Note: the PDK is modified. The flow below ran on ASAP7 with modified .lib files, in which the cells' delays, pin capacitances and power were randomly rescaled. The results are therefore not those of the original ASAP7. The other PDK files (.lef, .gds, wire RC) are unchanged.

<file path="src/rtl/branch_hazard_ctrl_if.sv">
// rtl/branch_hazard_ctrl_if.sv - ID/EX/MEM hazard inputs and PC-select/stall/flush/counter outputs
// The slave modport belongs to the controller, and the master modport belongs to the pipeline driving it.
interface branch_hazard_ctrl_if #(
  parameter int CNT_W = 16
);
  logic             InstrValidD;
  logic             BranchD;
  logic             JumpD;
  logic             JrD;
  logic             CmpResultD;
  logic             UsesRsD;
  logic             UsesRtD;
  logic [4:0]       RsD;
  logic [4:0]       RtD;
  logic             RegWriteE;
  logic             MemReadE;
  logic [4:0]       WriteRegE;
  logic             RegWriteM;
  logic             MemReadM;
  logic [4:0]       WriteRegM;
  logic [1:0]       PCSrc;
  logic             StallF;
  logic             StallD;
  logic             FlushD;
  logic             FlushE;
  logic [CNT_W-1:0] BranchCnt;
  logic [CNT_W-1:0] TakenCnt;
  logic [CNT_W-1:0] StallCnt;

  modport slave (
    input  InstrValidD, BranchD, JumpD, JrD, CmpResultD, UsesRsD, UsesRtD, RsD, RtD,
           RegWriteE, MemReadE, WriteRegE, RegWriteM, MemReadM, WriteRegM,
    output PCSrc, StallF, StallD, FlushD, FlushE, BranchCnt, TakenCnt, StallCnt
  );

  modport master (
    output InstrValidD, BranchD, JumpD, JrD, CmpResultD, UsesRsD, UsesRtD, RsD, RtD,
           RegWriteE, MemReadE, WriteRegE, RegWriteM, MemReadM, WriteRegM,
    input  PCSrc, StallF, StallD, FlushD, FlushE, BranchCnt, TakenCnt, StallCnt
  );
endinterface

</file>
<file path="src/rtl/branch_hazard_ctrl.sv">
// rtl/branch_hazard_ctrl.sv - ID-stage branch/jump resolution, operand stall sequencing, perf counters
// Branches and jr resolve in ID, so their operands must already be available at that stage.
module branch_hazard_ctrl #(
  parameter int CNT_W = 16
) (
  input  logic                 Clk,
  input  logic                 Rst,
  branch_hazard_ctrl_if.slave  bus
);

  typedef enum logic [0:0] {
    IDLE  = 1'b0,
    STALL = 1'b1
  } state_t;

  localparam logic [1:0] PC_PLUS4 = 2'b00;
  localparam logic [1:0] PC_BR    = 2'b01;
  localparam logic [1:0] PC_JUMP  = 2'b10;
  localparam logic [1:0] PC_JR    = 2'b11;

  localparam logic [CNT_W-1:0] CNT_MAX = {CNT_W{1'b1}};

  state_t     state;
  state_t     state_nxt;
  logic [1:0] cnt;
  logic [1:0] cnt_nxt;

  logic       match_e;
  logic       match_m;
  logic       ctrl_d;
  logic [1:0] nreq;

  logic [1:0] pcsrc;
  logic       stall;
  logic       flush_d;
  logic       resolve;

  logic [CNT_W-1:0] branch_cnt;
  logic [CNT_W-1:0] taken_cnt;
  logic [CNT_W-1:0] stall_cnt;

  // $0 is hardwired to zero, so a write to it can never feed a consumer.
  always_comb begin
    match_e = bus.RegWriteE && (bus.WriteRegE != 5'd0) &&
              ((bus.UsesRsD && (bus.WriteRegE == bus.RsD)) ||
               (bus.UsesRtD && (bus.WriteRegE == bus.RtD)));
    match_m = bus.RegWriteM && (bus.WriteRegM != 5'd0) &&
              ((bus.UsesRsD && (bus.WriteRegM == bus.RsD)) ||
               (bus.UsesRtD && (bus.WriteRegM == bus.RtD)));
    ctrl_d  = bus.InstrValidD && (bus.BranchD || bus.JrD);
  end

  // A load in EX is two cycles from a value that the ID comparator can use, and an ALU result is one cycle away.
  always_comb begin
    nreq = 2'd0;
    if (ctrl_d && match_e && bus.MemReadE)
      nreq = 2'd2;
    else if (ctrl_d && match_e && !bus.MemReadE)
      nreq = 2'd1;
    else if (ctrl_d && match_m && bus.MemReadM)
      nreq = 2'd1;
    else if (!ctrl_d && bus.InstrValidD && match_e && bus.MemReadE)
      nreq = 2'd1;
  end

  always_ff @(posedge Clk) begin
    if (Rst) begin
      state <= IDLE;
      cnt   <= 2'd0;
    end else begin
      state <= state_nxt;
      cnt   <= cnt_nxt;
    end
  end

  always_comb begin
    state_nxt = state;
    cnt_nxt   = cnt;
    pcsrc     = PC_PLUS4;
    stall     = 1'b0;
    flush_d   = 1'b0;
    resolve   = 1'b0;

    case (state)
      IDLE: begin
        if (nreq != 2'd0) begin
          stall = 1'b1;
          if (nreq == 2'd2) begin
            state_nxt = STALL;
            cnt_nxt   = nreq - 2'd1;
          end
        end else begin
          resolve = 1'b1;
          if (bus.InstrValidD) begin
            if (bus.JrD)
              pcsrc = PC_JR;
            else if (bus.JumpD)
              pcsrc = PC_JUMP;
            else if (bus.BranchD && bus.CmpResultD)
              pcsrc = PC_BR;
          end
          flush_d = (pcsrc != PC_PLUS4);
        end
      end

      STALL: begin
        // cnt holds the stall cycles still owed, including this one.
        stall = 1'b1;
        if (cnt <= 2'd1) begin
          state_nxt = IDLE;
          cnt_nxt   = 2'd0;
        end else begin
          cnt_nxt = cnt - 2'd1;
        end
      end

      default: begin
        state_nxt = IDLE;
        cnt_nxt   = 2'd0;
      end
    endcase

    if (Rst) begin
      pcsrc   = PC_PLUS4;
      stall   = 1'b0;
      flush_d = 1'b0;
      resolve = 1'b0;
    end
  end

  assign bus.PCSrc  = pcsrc;
  assign bus.StallF = stall;
  assign bus.StallD = stall;
  assign bus.FlushD = flush_d;
  assign bus.FlushE = stall;

  always_ff @(posedge Clk) begin
    if (Rst) begin
      branch_cnt <= '0;
      taken_cnt  <= '0;
      stall_cnt  <= '0;
    end else begin
      if (resolve && bus.InstrValidD && (bus.BranchD || bus.JumpD || bus.JrD) &&
          (branch_cnt != CNT_MAX))
        branch_cnt <= branch_cnt + 1'b1;
      if ((pcsrc != PC_PLUS4) && (taken_cnt != CNT_MAX))
        taken_cnt <= taken_cnt + 1'b1;
      if (stall && (stall_cnt != CNT_MAX))
        stall_cnt <= stall_cnt + 1'b1;
    end
  end

  assign bus.BranchCnt = branch_cnt;
  assign bus.TakenCnt  = taken_cnt;
  assign bus.StallCnt  = stall_cnt;

endmodule

</file>
<file path="src/flat_wrapper.sv">
// flat-port wrapper written by rule: the top's interface ports become plain ports
module branch_hazard_ctrl_flat 
#(
  parameter int CNT_W = 16
)
  (Clk, Rst, bus_InstrValidD, bus_BranchD, bus_JumpD, bus_JrD, bus_CmpResultD, bus_UsesRsD, bus_UsesRtD, bus_RsD, bus_RtD, bus_RegWriteE, bus_MemReadE, bus_WriteRegE, bus_RegWriteM, bus_MemReadM, bus_WriteRegM, bus_PCSrc, bus_StallF, bus_StallD, bus_FlushD, bus_FlushE, bus_BranchCnt, bus_TakenCnt, bus_StallCnt);
  branch_hazard_ctrl_if #(.CNT_W(CNT_W)) bus_i ();
  input  logic Clk;
  input  logic Rst;
  input wire logic [$bits(bus_i.InstrValidD)-1:0] bus_InstrValidD;
  input wire logic [$bits(bus_i.BranchD)-1:0] bus_BranchD;
  input wire logic [$bits(bus_i.JumpD)-1:0] bus_JumpD;
  input wire logic [$bits(bus_i.JrD)-1:0] bus_JrD;
  input wire logic [$bits(bus_i.CmpResultD)-1:0] bus_CmpResultD;
  input wire logic [$bits(bus_i.UsesRsD)-1:0] bus_UsesRsD;
  input wire logic [$bits(bus_i.UsesRtD)-1:0] bus_UsesRtD;
  input wire logic [$bits(bus_i.RsD)-1:0] bus_RsD;
  input wire logic [$bits(bus_i.RtD)-1:0] bus_RtD;
  input wire logic [$bits(bus_i.RegWriteE)-1:0] bus_RegWriteE;
  input wire logic [$bits(bus_i.MemReadE)-1:0] bus_MemReadE;
  input wire logic [$bits(bus_i.WriteRegE)-1:0] bus_WriteRegE;
  input wire logic [$bits(bus_i.RegWriteM)-1:0] bus_RegWriteM;
  input wire logic [$bits(bus_i.MemReadM)-1:0] bus_MemReadM;
  input wire logic [$bits(bus_i.WriteRegM)-1:0] bus_WriteRegM;
  output wire logic [$bits(bus_i.PCSrc)-1:0] bus_PCSrc;
  output wire logic [$bits(bus_i.StallF)-1:0] bus_StallF;
  output wire logic [$bits(bus_i.StallD)-1:0] bus_StallD;
  output wire logic [$bits(bus_i.FlushD)-1:0] bus_FlushD;
  output wire logic [$bits(bus_i.FlushE)-1:0] bus_FlushE;
  output wire logic [$bits(bus_i.BranchCnt)-1:0] bus_BranchCnt;
  output wire logic [$bits(bus_i.TakenCnt)-1:0] bus_TakenCnt;
  output wire logic [$bits(bus_i.StallCnt)-1:0] bus_StallCnt;
  assign bus_i.InstrValidD = bus_InstrValidD;
  assign bus_i.BranchD = bus_BranchD;
  assign bus_i.JumpD = bus_JumpD;
  assign bus_i.JrD = bus_JrD;
  assign bus_i.CmpResultD = bus_CmpResultD;
  assign bus_i.UsesRsD = bus_UsesRsD;
  assign bus_i.UsesRtD = bus_UsesRtD;
  assign bus_i.RsD = bus_RsD;
  assign bus_i.RtD = bus_RtD;
  assign bus_i.RegWriteE = bus_RegWriteE;
  assign bus_i.MemReadE = bus_MemReadE;
  assign bus_i.WriteRegE = bus_WriteRegE;
  assign bus_i.RegWriteM = bus_RegWriteM;
  assign bus_i.MemReadM = bus_MemReadM;
  assign bus_i.WriteRegM = bus_WriteRegM;
  assign bus_PCSrc = bus_i.PCSrc;
  assign bus_StallF = bus_i.StallF;
  assign bus_StallD = bus_i.StallD;
  assign bus_FlushD = bus_i.FlushD;
  assign bus_FlushE = bus_i.FlushE;
  assign bus_BranchCnt = bus_i.BranchCnt;
  assign bus_TakenCnt = bus_i.TakenCnt;
  assign bus_StallCnt = bus_i.StallCnt;
  branch_hazard_ctrl #(.CNT_W(CNT_W)) u_core (.Clk(Clk), .Rst(Rst), .bus(bus_i));
endmodule
</file>
<file path="config.mk">
export PLATFORM = asap7
export DESIGN_NAME = branch_hazard_ctrl_flat
export DESIGN_NICKNAME = d
export VERILOG_FILES = /design/src/rtl/branch_hazard_ctrl_if.sv /design/src/rtl/branch_hazard_ctrl.sv /design/src/flat_wrapper.sv
export SDC_FILE = /design/constraint.sdc
export NUM_CORES = 1
export LEC_CHECK = 0
export ABC_AREA = 1
export ABC_CLOCK_PERIOD_IN_PS = 979
export BC_NLDM_LIB_FILES = /design/modified/asap7sc7p5t_AO_RVT_FF_nldm_211120.lib /design/modified/asap7sc7p5t_INVBUF_RVT_FF_nldm_220122.lib /design/modified/asap7sc7p5t_OA_RVT_FF_nldm_211120.lib /design/modified/asap7sc7p5t_SIMPLE_RVT_FF_nldm_211120.lib /design/modified/asap7sc7p5t_SEQ_RVT_FF_nldm_220123.lib
export BUFFER_PORTS_ARGS = -buffer_cell BUFx2_ASAP7_75t_R
export CAP_MARGIN = 20
export CORE_AREA = 1.2 1.2 13.3 16.5
export CORNER = BC
export CTS_BUF_LIST = BUFx8_ASAP7_75t_R
export DETAILED_ROUTE_END_ITERATION = 16
export DIE_AREA = 0 0 14.5 17.7
export PLACE_DENSITY = 0.53
export SYNTH_ARGS = -nofsm -noshare
export SYNTH_HDL_FRONTEND = slang
export SYNTH_SLANG_ARGS = --single-unit
</file>
<file path="constraint.sdc">
# times in ps, capacitances in fF
create_clock -name Clk -period 979 [get_ports Clk]
set_clock_uncertainty 20 [all_clocks]
set_input_delay 195.8 -clock Clk [delete_from_list [all_inputs] [get_ports Clk]]
set_output_delay 195.8 -clock Clk [all_outputs]
set_load 2 [all_outputs]
</file>
<file path="asap7_excerpts/config.mk">
# Some lines of asap7/config.mk
# The design's config.mk overrides what is set with ?=.
export DONT_USE_CELLS          = *x1p*_ASAP7* *xp*_ASAP7*
export DONT_USE_CELLS          += SDF* ICG*
export PLACE_DENSITY ?= 0.60
export MIN_ROUTING_LAYER       ?= M2
export MIN_CLK_ROUTING_LAYER   ?= M4
export MAX_ROUTING_LAYER       ?= M7
</file>
<file path="asap7_excerpts/tech.lef">
# Some lines of asap7/lef/asap7_tech_1x_201209.lef
LAYER M1
  TYPE ROUTING ;
  DIRECTION VERTICAL ;
  PITCH 0.036 ;
  WIDTH 0.018 ;
END M1
LAYER M2
  TYPE ROUTING ;
  DIRECTION HORIZONTAL ;
  WIDTH 0.018 ;
  PITCH 0.045 0.036 ;
END M2
LAYER M3
  TYPE ROUTING ;
  DIRECTION VERTICAL ;
  PITCH 0.036 ;
  WIDTH 0.018 ;
END M3
LAYER M4
  TYPE ROUTING ;
  DIRECTION HORIZONTAL ;
  PITCH 0.048 ;
  WIDTH 0.024 ;
END M4
LAYER M5
  TYPE ROUTING ;
  DIRECTION VERTICAL ;
  PITCH 0.048 ;
  WIDTH 0.024 ;
END M5
LAYER M6
  TYPE ROUTING ;
  DIRECTION HORIZONTAL ;
  PITCH 0.064 ;
  WIDTH 0.032 ;
END M6
LAYER M7
  TYPE ROUTING ;
  DIRECTION VERTICAL ;
  PITCH 0.064 ;
  WIDTH 0.032 ;
  TYPE ROUTING ;
  DIRECTION VERTICAL ;
END M7
# Some lines of asap7/lef/asap7sc7p5t_28_R_1x_220121a.lef
SITE asap7sc7p5t
  CLASS CORE ;
  SIZE 0.054 BY 0.270 ;
END asap7sc7p5t
</file>
<file path="asap7_excerpts/setRC.tcl">
# Some lines of asap7/setRC.tcl
# kohm/um and fF/um, for estimates until the routed wires are extracted.
set_layer_rc -layer M2 -resistance 4.62311E-02 -capacitance 1.84542E-01
set_layer_rc -layer M3 -resistance 3.63251E-02 -capacitance 1.53955E-01
set_layer_rc -layer M4 -resistance 2.03083E-02 -capacitance 1.89434E-01
set_layer_rc -layer M5 -resistance 1.93005E-02 -capacitance 1.71593E-01
set_layer_rc -layer M6 -resistance 1.18619E-02 -capacitance 1.76146E-01
set_layer_rc -layer M7 -resistance 1.25311E-02 -capacitance 1.47030E-01
set_wire_rc -signal -resistance 3.23151E-02 -capacitance 1.73323E-01
set_wire_rc -clock -resistance 5.13971E-02 -capacitance 1.44549E-01
</file>
<file path="asap7_excerpts/modified/cells.lib">
/* modified .lib (not the original values) */
/* An excerpt, not the whole library; the values are the modified ones that the flow read. Cells:
   for some kinds of gate, the type with the most total area after synthesis of the first run. It
   also covers part of the worst setup path after synthesis of the first run. Delay tables are given
   for some arcs of that path, cut to the rows and columns near its slews and loads. Of an arc's
   conditions, only those that set its delay on the path are kept. The other tables are samples, cut
   to their first index points. Units and nominal conditions, the same in each file, are given once.
   Everything else is left out. */
/* /design/modified/asap7sc7p5t_AO_RVT_FF_nldm_211120.lib (modified) */
library (asap7sc7p5t_AO_RVT_FF_nldm_211120) {
  delay_model : table_lookup;
  capacitive_load_unit (1,ff);
  leakage_power_unit : "1pW";
  time_unit : "1ps";
  voltage_unit : "1V";
  nom_voltage : 0.77;
  lu_table_template (delay_template_7x7_x1) {
    variable_1 : input_net_transition;
    variable_2 : total_output_net_capacitance;
  }
  power_lut_template (power_template_7x7_x1) {
    variable_1 : input_transition_time;
    variable_2 : total_output_net_capacitance;
  }
  cell (AO21x1_ASAP7_75t_R) {
    area : 0.08748;
    pin (Y) {
      direction : output;
      function : "(A1 * A2) + (B)";
      timing () {
        related_pin : "A1";
        timing_sense : positive_unate;
        timing_type : combinational;
        cell_rise (delay_template_7x7_x1) {
          index_1 ("5, 10, 20");
          index_2 ("1.44, 2.88");
          values ( \
            "15.3044, 19.5738", \
            "16.2283, 20.492", \
            "17.7952, 22.1043" \
          );
        }
      }
    }
    pin (A1) {
      direction : input;
      capacitance : 0.78121;
      rise_capacitance : 0.78121;
      fall_capacitance : 0.770612;
    }
    pin (A2) {
      direction : input;
      capacitance : 0.799058;
      rise_capacitance : 0.799058;
      fall_capacitance : 0.798841;
    }
    pin (B) {
      direction : input;
      capacitance : 0.799423;
      rise_capacitance : 0.789791;
      fall_capacitance : 0.799423;
    }
  }
  cell (AOI21x1_ASAP7_75t_R) {
    area : 0.11664;
    leakage_power () {
      value : 34.7408;
    }
    pin (Y) {
      direction : output;
      function : "(!A1 * !B) + (!A2 * !B)";
      internal_power () {
        related_pin : "B";
        when : "(!A1 * !A2)";
        rise_power (power_template_7x7_x1) {
          index_1 ("5, 10, 20");
          index_2 ("0.36, 0.72");
          values ( \
            "0.506688, 0.514148", \
            "0.498161, 0.5023", \
            "0.504783, 0.506264" \
          );
        }
      }
    }
    pin (A1) {
      direction : input;
      capacitance : 1.56214;
      rise_capacitance : 1.54133;
      fall_capacitance : 1.56214;
    }
    pin (A2) {
      direction : input;
      capacitance : 1.37311;
      rise_capacitance : 1.37194;
      fall_capacitance : 1.37311;
    }
    pin (B) {
      direction : input;
      capacitance : 1.56444;
      rise_capacitance : 1.56444;
      fall_capacitance : 1.5613;
    }
  }
}
/* /design/modified/asap7sc7p5t_INVBUF_RVT_FF_nldm_220122.lib (modified) */
library (asap7sc7p5t_INVBUF_RVT_FF_nldm_211120) {
  lu_table_template (delay_template_7x7_x1) {
    variable_1 : input_net_transition;
    variable_2 : total_output_net_capacitance;
  }
  cell (BUFx6f_ASAP7_75t_R) {
    area : 0.1458;
    leakage_power () {
      value : 101.763;
    }
    pin (Y) {
      direction : output;
      function : "A";
      timing () {
        related_pin : "A";
        timing_sense : positive_unate;
        timing_type : combinational;
        cell_fall (delay_template_7x7_x1) {
          index_1 ("20, 40, 80");
          index_2 ("11.52, 23.04");
          values ( \
            "28.0733, 34.6199", \
            "34.3251, 41.013", \
            "43.1775, 50.0993" \
          );
        }
      }
    }
    pin (A) {
      direction : input;
      capacitance : 1.50647;
      rise_capacitance : 1.50647;
      fall_capacitance : 1.50247;
    }
  }
  cell (INVx1_ASAP7_75t_R) {
    area : 0.04374;
    leakage_power () {
      value : 26.4191;
    }
    pin (Y) {
      direction : output;
      function : "!A";
      timing () {
        related_pin : "A";
        timing_sense : negative_unate;
        timing_type : combinational;
        cell_rise (delay_template_7x7_x1) {
          index_1 ("10, 20, 40, 80");
          index_2 ("0.72, 1.44, 2.88");
          values ( \
            "9.85347, 13.0709, 18.7564", \
            "12.9426, 17.2164, 23.9507", \
            "17.2581, 22.9254, 31.9466", \
            "23.1962, 30.9774, 43.0029" \
          );
        }
      }
    }
    pin (A) {
      direction : input;
      capacitance : 0.587996;
      rise_capacitance : 0.587963;
      fall_capacitance : 0.587996;
    }
  }
}
/* /design/modified/asap7sc7p5t_OA_RVT_FF_nldm_211120.lib (modified) */
library (asap7sc7p5t_OA_RVT_FF_nldm_211120) {
  lu_table_template (delay_template_7x7_x1) {
    variable_1 : input_net_transition;
    variable_2 : total_output_net_capacitance;
  }
  cell (OAI21x1_ASAP7_75t_R) {
    area : 0.11664;
    leakage_power () {
      value : 44.8716;
    }
    pin (Y) {
      direction : output;
      function : "(!A1 * !A2) + (!B)";
      timing () {
        related_pin : "B";
        timing_sense : negative_unate;
        timing_type : combinational;
        when : "(!A1 * A2)";
        cell_fall (delay_template_7x7_x1) {
          index_1 ("10, 20, 40");
          index_2 ("0.72, 1.44, 2.88, 5.76");
          values ( \
            "12.2989, 14.8003, 19.4304, 28.699", \
            "15.2785, 18.5475, 24.0688, 33.4758", \
            "19.1262, 23.394, 30.5842, 42.3743" \
          );
        }
      }
    }
    pin (A1) {
      direction : input;
      capacitance : 1.07811;
      rise_capacitance : 1.07811;
      fall_capacitance : 1.06568;
    }
    pin (A2) {
      direction : input;
      capacitance : 0.93866;
      rise_capacitance : 0.937521;
      fall_capacitance : 0.93866;
    }
    pin (B) {
      direction : input;
      capacitance : 1.19963;
      rise_capacitance : 1.19909;
      fall_capacitance : 1.19963;
    }
  }
}
/* /design/modified/asap7sc7p5t_SIMPLE_RVT_FF_nldm_211120.lib (modified) */
library (asap7sc7p5t_SIMPLE_RVT_FF_nldm_250407) {
  lu_table_template (delay_template_7x7) {
    variable_1 : input_net_transition;
    variable_2 : total_output_net_capacitance;
  }
  power_lut_template (power_template_7x7) {
    variable_1 : input_transition_time;
    variable_2 : total_output_net_capacitance;
  }
  cell (AND3x1_ASAP7_75t_R) {
    area : 0.08748;
    cell_leakage_power : 26.4377;
    leakage_power () {
      value : 26.4377;
    }
    pin (Y) {
      direction : output;
      function : "(A * B * C)";
      timing () {
        related_pin : "B";
        timing_sense : positive_unate;
        timing_type : combinational;
        cell_rise (delay_template_7x7) {
          index_1 ("5, 10, 20");
          index_2 ("0.72, 1.44, 2.88");
          values ( \
            "28.3455, 32.7471, 40.2658", \
            "29.9444, 34.3334, 41.8594", \
            "33.089, 37.5023, 45.0436" \
          );
        }
      }
    }
    pin (A) {
      direction : input;
      capacitance : 0.627189;
      rise_capacitance : 0.626325;
      fall_capacitance : 0.627189;
    }
    pin (B) {
      direction : input;
      capacitance : 0.587949;
      rise_capacitance : 0.587949;
      fall_capacitance : 0.577225;
    }
    pin (C) {
      direction : input;
      capacitance : 0.6196;
      rise_capacitance : 0.6196;
      fall_capacitance : 0.608139;
    }
  }
  cell (NAND2x1_ASAP7_75t_R) {
    area : 0.08748;
    cell_leakage_power : 54.0369;
    leakage_power () {
      value : 54.0369;
    }
    pin (Y) {
      direction : output;
      function : "(!A) + (!B)";
      timing () {
        related_pin : "A";
        timing_sense : negative_unate;
        timing_type : combinational;
        cell_rise (delay_template_7x7) {
          index_1 ("5, 10, 20");
          index_2 ("0.72, 1.44");
          values ( \
            "11.012, 13.8552", \
            "13.3395, 16.1996", \
            "17.4579, 20.8611" \
          );
        }
      }
    }
    pin (A) {
      direction : input;
      capacitance : 1.11135;
      rise_capacitance : 1.11135;
      fall_capacitance : 1.07667;
    }
    pin (B) {
      direction : input;
      capacitance : 1.11297;
      rise_capacitance : 1.11131;
      fall_capacitance : 1.11297;
    }
  }
  cell (NOR2x1_ASAP7_75t_R) {
    area : 0.08748;
    cell_leakage_power : 20.1841;
    leakage_power () {
      value : 20.1841;
    }
    pin (Y) {
      direction : output;
      function : "(!A * !B)";
      internal_power () {
        related_pin : "B";
        rise_power (power_template_7x7) {
          index_1 ("5, 10, 20");
          index_2 ("0.72, 1.44");
          values ( \
            "0.664366, 0.679719", \
            "0.647295, 0.660028", \
            "0.644279, 0.650739" \
          );
        }
      }
    }
    pin (A) {
      direction : input;
      capacitance : 1.23107;
      rise_capacitance : 1.18961;
      fall_capacitance : 1.23107;
    }
    pin (B) {
      direction : input;
      capacitance : 1.24773;
      rise_capacitance : 1.24773;
      fall_capacitance : 1.24552;
    }
  }
  cell (NOR3x1_ASAP7_75t_R) {
    area : 0.16038;
    pin (Y) {
      direction : output;
      function : "(!A * !B * !C)";
      timing () {
        related_pin : "B";
        timing_sense : negative_unate;
        timing_type : combinational;
        cell_fall (delay_template_7x7) {
          index_1 ("10, 20, 40, 80");
          index_2 ("0.72, 1.44, 2.88");
          values ( \
            "9.55543, 11.3198, 14.7271", \
            "12.0393, 14.1302, 17.7226", \
            "15.4673, 18.1297, 22.7965", \
            "20.1647, 23.6908, 29.6582" \
          );
        }
      }
    }
    pin (A) {
      direction : input;
      capacitance : 1.62181;
      rise_capacitance : 1.62181;
      fall_capacitance : 1.61649;
    }
    pin (B) {
      direction : input;
      capacitance : 1.57803;
      rise_capacitance : 1.52236;
      fall_capacitance : 1.57803;
    }
    pin (C) {
      direction : input;
      capacitance : 1.53364;
      rise_capacitance : 1.4719;
      fall_capacitance : 1.53364;
    }
  }
  cell (OR2x2_ASAP7_75t_R) {
    area : 0.08748;
    cell_leakage_power : 50.1955;
    leakage_power () {
      value : 50.1955;
    }
    pin (Y) {
      direction : output;
      function : "(A) + (B)";
      timing () {
        related_pin : "A";
        timing_sense : positive_unate;
        timing_type : combinational;
        cell_rise (delay_template_7x7) {
          index_1 ("5, 10");
          index_2 ("1.44, 2.88");
          values ( \
            "23.1396, 26.9552", \
            "25.6679, 29.4736" \
          );
        }
      }
    }
    pin (A) {
      direction : input;
      capacitance : 0.734872;
      rise_capacitance : 0.718734;
      fall_capacitance : 0.734872;
    }
    pin (B) {
      direction : input;
      capacitance : 0.732214;
      rise_capacitance : 0.732214;
      fall_capacitance : 0.731483;
    }
  }
  cell (XOR2x2_ASAP7_75t_R) {
    area : 0.16038;
    cell_leakage_power : 91.4776;
    leakage_power () {
      value : 91.4776;
    }
    pin (Y) {
      direction : output;
      function : "(A * !B) + (!A * B)";
      timing () {
        related_pin : "A";
        timing_sense : non_unate;
        timing_type : combinational;
        cell_rise (delay_template_7x7) {
          index_1 ("5, 10, 20");
          index_2 ("1.44, 2.88, 5.76");
          values ( \
            "40.3699, 44.888, 52.5792", \
            "42.9343, 47.4596, 55.1492", \
            "47.3941, 51.9232, 59.6176" \
          );
        }
      }
    }
    pin (A) {
      direction : input;
      capacitance : 1.03566;
      rise_capacitance : 0.955468;
      fall_capacitance : 1.03566;
    }
    pin (B) {
      direction : input;
      capacitance : 1.12501;
      rise_capacitance : 1.12501;
      fall_capacitance : 1.11821;
    }
  }
}
/* /design/modified/asap7sc7p5t_SEQ_RVT_FF_nldm_220123.lib (modified) */
library (asap7sc7p5t_SEQ_RVT_FF_nldm_220123) {
  lu_table_template (delay_template_7x7) {
    variable_1 : input_net_transition;
    variable_2 : total_output_net_capacitance;
  }
  power_lut_template (passive_power_template_7x1) {
    variable_1 : input_transition_time;
  }
  cell (DFFHQNx1_ASAP7_75t_R) {
    area : 0.2916;
    leakage_power () {
      value : 123.572;
    }
    pin (QN) {
      direction : output;
      function : "IQN";
      timing () {
        related_pin : "CLK";
        timing_sense : non_unate;
        timing_type : rising_edge;
        cell_rise (delay_template_7x7) {
          index_1 ("5, 10");
          index_2 ("0.72, 1.44");
          values ( \
            "49.9573, 54.8876", \
            "52.2851, 57.1566" \
          );
        }
      }
    }
    pin (CLK) {
      direction : input;
      capacitance : 0.52201;
      rise_capacitance : 0.517449;
      fall_capacitance : 0.52201;
      internal_power () {
        when : "(!D * !QN)";
        fall_power (passive_power_template_7x1) {
          index_1 ("5, 10");
          values ( \
            "0.992716, 0.984703" \
          );
        }
      }
    }
    pin (D) {
      direction : input;
      capacitance : 0.62135;
      rise_capacitance : 0.62135;
      fall_capacitance : 0.619256;
    }
    ff (IQN,IQNN) {
      clocked_on : "CLK";
      next_state : "!D";
    }
  }
}
</file>
(results with the modified .lib)
Word-level counts from Yosys, hierarchy flattened
Index checks and enable logic that the tools add are counted.

storage, ports and cells
  register bits = 51
  bits of input ports = 33
  output and inout bits = 54

cells by class
  add/sub/neg operators = 5
  magnitude comparators = 1
  equal/unequal tests = 10
  mux-type cells = 30
  bitwise operators = 1
  reductions and logical operators = 36

operators by type and width
  cell                     count
  $add A16 B1 Y16 const B  3
  $ne A16 B16 Y1 const B   3
  $mux W2                  14
  $logic_and A1 B1 Y1      23
  $eq A5 B5 Y1             4
  $mux W1                  13
  $reduce_bool A5 Y1       2
  $reduce_bool A2 Y1       3
  $logic_or A1 B1 Y1       5
  $ne A2 B1 Y1 const B     2
  $pmux W1 S2              2
  $pmux W2 S2              1
  $sub A2 B1 Y2 const B    2
  $eq A2 B2 Y1 const B     1
  $le A2 B1 Y1 const B     1
  $logic_not A1 Y1         2
  $reduce_and A2 Y1        1
  $not A1 Y1               1

Logic depth before layout (Yosys ltp)
Gate-level depths: netlist of the first run.

  depth after elaboration = 18
  mapped depth = 15

Least setup slack after synthesis of the first run
Ideal clock, no wire load.

  path kind = in2out
  start point = input bus_WriteRegE[3]
  end point = output bus_FlushD
  arrival time = 429.2 ps
  data required time = 763.2 ps
  path slack = 334.0 ps
  stages on the path = 10
  path buffers = 3
  path through = BUFx3 -> INVx1 -> AND3x1 -> AO21x1 -> NOR3x1 -> NOR3x1 -> OAI21x1 -> BUFx6f -> BUFx4f -> INVx1

between the ends
  word-level cells in the longest chain between the ends = 14
  elaborated cells on any way between the ends = 21

RTL lines
  element                                 line                                                text
  start: declaration                      flat_wrapper.sv:21                                  input wire logic [$bits(bus_i.WriteRegE)-1:0] bus_WriteRegE;
  $eq A5 B5 Y1 (on tied branches)         branch_hazard_ctrl.sv:45, branch_hazard_ctrl.sv:46
  $logic_and A1 B1 Y1 (on tied branches)  branch_hazard_ctrl.sv:45, branch_hazard_ctrl.sv:46
  $logic_or A1 B1 Y1                      branch_hazard_ctrl.sv:45                            ((bus.UsesRsD && (bus.WriteRegE == bus.RsD)) ||
  $logic_and A1 B1 Y1 *                   branch_hazard_ctrl.sv:44                            match_e = bus.RegWriteE && (bus.WriteRegE != 5'd0) &&
  $logic_and A1 B1 Y1 (2 in a row)        branch_hazard_ctrl.sv:62                            else if (!ctrl_d && bus.InstrValidD && match_e && bus.MemReadE)
  $mux W1                                 branch_hazard_ctrl.sv:62
  $mux W2                                 branch_hazard_ctrl.sv:60                            else if (ctrl_d && match_m && bus.MemReadM)
  $mux W2                                 branch_hazard_ctrl.sv:58                            else if (ctrl_d && match_e && !bus.MemReadE)
  $mux W2 *                               branch_hazard_ctrl.sv:56                            if (ctrl_d && match_e && bus.MemReadE)
  $reduce_bool A2 Y1 *                    branch_hazard_ctrl.sv:86                            if (nreq != 2'd0) begin
  $mux W1 *                               branch_hazard_ctrl.sv:86
  $mux W1 *                               branch_hazard_ctrl.sv:84                            case (state)
  $mux W1 *                               branch_hazard_ctrl.sv:123                           if (Rst) begin
  end: declaration                        flat_wrapper.sv:28                                  output wire logic [$bits(bus_i.FlushD)-1:0] bus_FlushD;

Every way passes the cells marked *; elsewhere a longest branch is shown, timed or not.

Final worst setup path of the first run
  start point = input bus_WriteRegE[1]
  end point = output bus_FlushD

Same word-level chain as after synthesis.

Cells and area after synthesis of the first run, for the excerpt's cell types
cells by type
  cell type                      count  total area (um2)
  DFFHQNx1                       51     14.872
  NOR2x1                         150    13.122
  NOR3x1                         53     8.500
  AOI21x1                        39     4.549
  XOR2x2                         22     3.528
  INVx1                          80     3.499
  AO21x1                         25     2.187
  NAND2x1                        24     2.100
  BUFx6f                         5      0.729
  OAI21x1                        6      0.700
  AND3x1                         7      0.612
  OR2x2                          1      0.087
  types not in the excerpt (18)  66     7.873
  all cells                      529    62.359

Worst setup path after synthesis of the first run, arc by arc
Ideal clock, no wire load.

start of the path
  path kind = in2out
  input arrival = 195.8 ps

arcs
  cell type  arc      edge in and out  slew at the input (ps)  fanout  load capacitance (fF)  cell delay (ps)  arrival at the output (ps)
  BUFx3      A -> Y   fall -> fall     0.0                     5       6.29                   20.7             216.5
  INVx1      A -> Y   fall -> rise     18.3                    1       0.59                   11.7             228.2
  AND3x1     B -> Y   rise -> rise     13.5                    1       0.78                   31.4             259.6
  AO21x1     A1 -> Y  rise -> rise     16.7                    2       2.71                   21.1             280.7
  NOR3x1     B -> Y   rise -> fall     20.1                    2       2.81                   17.6             298.3
  NOR3x1     B -> Y   fall -> rise     22.5                    3       3.43                   18.9             317.2
  OAI21x1    B -> Y   rise -> fall     30.3                    1       1.50                   21.3             338.5
  BUFx6f     A -> Y   fall -> fall     25.9                    10      15.25                  32.0             370.5
  BUFx4f     A -> Y   fall -> fall     22.7                    10      15.10                  35.5             406.0
  INVx1      A -> Y   fall -> rise     30.1                    1       2.00                   23.2             429.2

at the end point
  arrival time = 429.2 ps
  data required time = 763.2 ps
  path slack = 334.0 ps

(results with the modified .lib)
==> out/metrics.csv, run 1 <==
metric,value,unit
place_inst,711,
cp-end-kind,output port,
critPathMaxFanout,19,
drive_gt1_share,27.3,%
cp_num_buf_inv,5,
h-tree-depth,2,
clock-sinks,51,
synthFlopType,DFFHQNx1,
setup_viol,0,
hpwl,918,um
via_per_inst,5.68,
start_kind,input pin,
grt_first_pass_wirelength,1.90,mm
fmax,1460,MHz
fin_nets,639,
p_leak,22.9,nW
ys_ff_latch,51,
synthTopCellsByArea,"DFFHQNx1 (24%), NOR2x1 (21%), NOR3x1 (14%), AOI21x1 (7.3%), XOR2x2 (5.7%)",
place_area,70.0,um2
cts_setup_buffers,0,
path_class,input pin to output port,
grt_max_degree,49,
synthTopCellsByCount,"NOR2x1 (150), INVx1 (80), NOR3x1 (53)",
status,"complete, no violations",
yosysWarnings,1,
grt_pass1_vias,4125,
ys_seq_area_share,23.8,%
synth_top_cell_by_area,DFFHQNx1,
ant_nets,0,
crit_cells,10,
dr_total_vias,4086,
synth_compound_area_share,12.8,%
cp_cell_sequence,"BUFx2, INVx1, AND3x1, AO21x1, NOR3x1, NOR3x1, OAI21x1, BUFx3, INVx1, BUFx2",
clk_latency,54,ps
coreArea,182,um2
ir_drop,0.777,mV
die_h,17.7,um
grt-ovfl-total,0,
synth_comb_area_leader,simple AND/OR/NAND/NOR gates,
synth_top_area_share,23.8,%
r2r_cells,12,
cp_top_family,buffers and inverters,
drc_errors,0,
drt_iter0_drc,25,
hold_ws,33.4,ps
setup-tns-final,0,ps
powerDensity,2880,nW/um2
drv_cap,0,
area_growth,14.0,%
fin_area,71.1,um2
root_buffer,BUFx8,
setup_ws,292,ps
hold_viol,0,
cts_hold_buf,0,
cts_buffers,5,
rsz0062_at_grt,no,
cpPeakStageDelay,54,ps
initial_utilization,34.2,%
clk_pin_slew_worst_paths,22,ps
final_cells,719,
wire_per_inst,1.60,um
yosys.area_share.xor_xnor,5.66,%
relSlewSlack,35.2,%
grt_usage,5.60,%
drv_slew,0,
syn_nets,562,
num_rows,56,
fin_crit,687,ps
crit_slowest_cell,BUFx3,
gp_congestion,0.527,
cts_buffer_depth,2,
worstPathRequired,763,ps
critical_path_arrival,471,ps
nFillCells,986,
syn_area_per_cell,0.118,um2
hold_path.class,register to register,
whs_path_depth,1,
syn_area,62.4,um2
min_period_over_period,70.2,%
die_w,14.5,um
synth.most_common_cell,NOR2x1,
port_buffers,86,
ctsResizeCount,0,
diodes,0,
synth-simple-area-share,46.5,%
drt_first_pass_iters,2,
synthArstFlopShare,0,%
cts_tree,done,
netlist_instances,529,
die_area,257,um2
worst_pin_slew,207,ps
yosysUniqueCellTypes,30,
finalWirelength,1.15,mm
io_pins,87,
synth_fa_ha_area_share,0,%
post-place-ws,290,ps
==> registers in the layout, indices dropped and copies added (netlist names) <==
register	cells
u_core.state	1
u_core.bus.TakenCnt	16
u_core.bus.BranchCnt	16
u_core.bus.StallCnt	16
u_core.cnt	2
==> cell families after synthesis <==
kind of cell,after synthesis
compound gates,75
xor+xnor,22
buf+inv,119
simple gates,262
flops,51
==> per-layer routing <==
layer | wire length [um] | track usage (%)
M5 | 31 | 1.59
M4 | 67 | 1.71
M6 | 0 | 0
M7 | 0 | 0
M3 | 582 | 12.1
M2 | 470 | 11.6
==> through the flow <==
stage	power (mW)	util [%]
2_1_floorplan	0.145	-
3_3_place_gp	0.153	38.4
3_5_place_dp	0.154	38.4
4_1_cts	0.207	39.0
5_1_grt	0.210	39.0
6_report	0.205	39.0
==> worst reg2reg max path, stage by stage (launching register included) <==
cell and delay [ps]:
DFFHQNx1 81, NOR2x2 18, NAND2x1 25, NOR2x1 18, AND2x4 41, NAND3x2 25
NOR3x1 23, INVx1 26, NOR2x1 17, AOI21x1 48, BUFx6f 42, NAND2x2 13
AOI21x1 10
==> placed cells by master, fill, tap and decap left out, types with 5 or more instances in the layout <==
| master | instances |
|---|---|
| AND2x2 | 6 |
| AND3x1 | 7 |
| AO21x1 | 25 |
| AOI21x1 | 39 |
| BUFx2 | 86 |
| BUFx8 | 5 |
| DFFHQNx1 | 51 |
| INVx1 | 80 |
| INVx2 | 16 |
| NAND2x1 | 24 |
| NOR2x1 | 150 |
| NOR2x2 | 6 |
| NOR3x1 | 53 |
| OAI21x1 | 6 |
| XOR2x2 | 22 |
==> final cells by class <==
type | instances | area (um2) | share of cell area (%)
multi-input combinational | 359 | 40.5 | 57.0
inverter | 99 | 4.68 | 6.58
clock buffer | 5 | 0.875 | 1.23
sequential | 51 | 14.9 | 20.9
clock inverter | 3 | 0.219 | 0.308
timing repair buffer | 90 | 6.68 | 9.39
tap | 112 | 3.27 | 4.59
==> final timing paths <==
check / start / endpoint / slack, ps
worst min register to register: u_core.cnt[0] / u_core.cnt[0] / 33
worst max-delay path: bus_WriteRegE[1] / bus_FlushD / 292
worst min-delay path: u_core.cnt[0] / u_core.cnt[0] / 33
worst max register to register: u_core.bus.StallCnt[1] / u_core.bus.StallCnt[1] / 559
==> power breakdown <==
group / internal (mW) / total (mW) / switching [mW]
logic: 0.0158 / 0.0388 / 0.0230
clock network: 0.0272 / 0.0560 / 0.0288
registers: 0.108 / 0.110 / 0.00165
(Power assumes the default switching activity.)
==> inputs of run 2 (changes only) <==
--- a/config.mk
+++ b/config.mk
@@ -6,7 +6,7 @@
 export NUM_CORES = 1
 export LEC_CHECK = 0
 export ABC_AREA = 1
-export ABC_CLOCK_PERIOD_IN_PS = 979
+export ABC_CLOCK_PERIOD_IN_PS = 670
 export BC_NLDM_LIB_FILES = /design/modified/asap7sc7p5t_AO_RVT_FF_nldm_211120.lib /design/modified/asap7sc7p5t_INVBUF_RVT_FF_nldm_220122.lib /design/modified/asap7sc7p5t_OA_RVT_FF_nldm_211120.lib /design/modified/asap7sc7p5t_SIMPLE_RVT_FF_nldm_211120.lib /design/modified/asap7sc7p5t_SEQ_RVT_FF_nldm_220123.lib
 export BUFFER_PORTS_ARGS = -buffer_cell BUFx2_ASAP7_75t_R
 export CAP_MARGIN = 20
==> constraint.sdc (replaced) <==
# times in ps, capacitances in fF
create_clock -name Clk -period 670 [get_ports Clk]
set_clock_uncertainty 20 [all_clocks]
set_input_delay 134 -clock Clk [delete_from_list [all_inputs] [get_ports Clk]]
set_output_delay 134 -clock Clk [all_outputs]
set_load 2 [all_outputs]
(results with the modified .lib)
==> out/metrics.csv, run 2 (same netlist as run 1, synthesis figures left out) <==
metric,value,unit
via_per_inst,5.72,
setup_viol,0,
p_leak,23.0,nW
m3_length,630,um
diodes,0,
critPathMaxFanout,3,
switching_share,26.2,%
die_area,257,um2
setup-tns-final,0,ps
gp_congestion,0.533,
ant_nets,0,
wirelength_m2,442,um
hold_viol,0,
area_growth,14.1,%
clk_pin_slew_worst_paths,20,ps
worst_pin_slew,212,ps
clk_latency,53,ps
status,"complete, no violations",
root_buffer,BUFx8,
hold_path.class,register to register,
place_inst,711,
nFillCells,956,
drt_first_pass_iters,3,
final_cell_mix,"NOR2x1 (150), BUFx2 (86), INVx1 (80)",
wire_per_inst,1.64,um
r2r_setup_slack,247,ps
p_int,0.222,mW
clockPowerShare,27.8,%
ctsResizeCount,0,
cpPeakStageDelay,26,ps
worstPathRequired,516,ps
final_common_cell,NOR2x1,
relSlewSlack,33.9,%
combPwrFrac,18.9,%
final_util,39.1,%
cp_cell_sequence,"BUFx2, INVx1, NOR2x1, NOR2x1, NAND2x1, NOR3x1, NOR2x1, NOR3x1, NOR3x1, OAI21x1, INVx1, BUFx2",
clock-sinks,51,
p_seq_share,53.3,%
cts_buffer_depth,2,
cts_tree,done,
cts_setup_buffers,0,
h-tree-depth,2,
drt_iter0_drc,42,
critical_path_arrival,350,ps
min_period_over_period,75.2,%
cp-end-kind,output port,
hpwl,949,um
grt_max_degree,49,
grt_first_pass_wirelength,1.92,mm
coreArea,182,um2
powerDensity,4240,nW/um2
fmax,1990,MHz
grt_pass1_vias,4147,
fin_crit,504,ps
io_pins,87,
cp_num_buf_inv,4,
cp_top_family,simple AND/OR/NAND/NOR gates,
crit_slowest_cell,OAI21x1,
p_sw,0.0791,mW
ir_drop,1.31,mV
drv_cap,0,
grt-ovfl-total,0,
die_h,17.7,um
num_rows,56,
cts_hold_buf,0,
grt_usage,5.65,%
port_buffers,86,
rsz0062_at_grt,no,
fin_nets,639,
hold_ws,32.8,ps
drv_slew,0,
final_cells,719,
path_class,input pin to output port,
wl_m4,70,um
cts_buffers,5,
dr_total_vias,4113,
drc_errors,0,
die_w,14.5,um
start_kind,input pin,
initial_utilization,34.2,%
finalWirelength,1.18,mm
drive_gt1_share,27.3,%
==> run 2: power groups by stage <==
stage / Sequential [mW] / Combinational (mW) / Clock, mW
after floorplan: 0.167 / 0.0453 / 0
after global placement: 0.167 / 0.0570 / 0
after detailed placement: 0.167 / 0.0573 / 0
after CTS: 0.161 / 0.0574 / 0.0866
after global routing: 0.161 / 0.0595 / 0.0899
final: 0.161 / 0.0569 / 0.0838
==> run 2: routing by layer <==
| layer | GRT usage, % | up-vias | part of all wire, % |
|---|---|---|---|
| M1 | - | 1765 | - |
| M2 | 11.0 | 2166 | 38 |
| M3 | 12.8 | 141 | 53 |
| M4 | 1.71 | 41 | 5.9 |
| M5 | 1.66 | 0 | 2.9 |
| M6 | 0 | 0 | 0 |
| M7 | 0 | - | 0 |
==> run 2: through the flow <==
step | power, mW | cell area (um2) | worst slack [ps]
2_1_floorplan | 0.212 | 62.4 | 149
3_3_place_gp | 0.224 | 69.9 | 163
3_5_place_dp | 0.224 | 70.0 | 161
4_1_cts | 0.305 | 71.2 | 163
5_1_grt | 0.310 | 71.2 | 151
6_report | 0.301 | 71.2 | 166
==> run 2: area by class of cell <==
type / count / area, um2 / share of cell area (%)
well taps: 112 / 3.27 / 4.59
repair buffers: 90 / 6.68 / 9.39
inverters: 99 / 4.68 / 6.58
clock buffers: 5 / 0.875 / 1.23
clock inverters: 3 / 0.277 / 0.389
multi-input cells: 359 / 40.5 / 56.9
flip-flops and latches: 51 / 14.9 / 20.9
==> run 2: worst paths after layout <==
| check | startpoint | end | cells after the start |
|---|---|---|---|
| worst max register to register | u_core.bus.StallCnt[1] | u_core.bus.StallCnt[3] | 13 |
| worst max-delay path | bus_RsD[3] | bus_FlushD | 12 |
| worst min-delay path | u_core.cnt[0] | u_core.cnt[0] | 1 |
| worst min register to register | u_core.cnt[0] | u_core.cnt[0] | 1 |
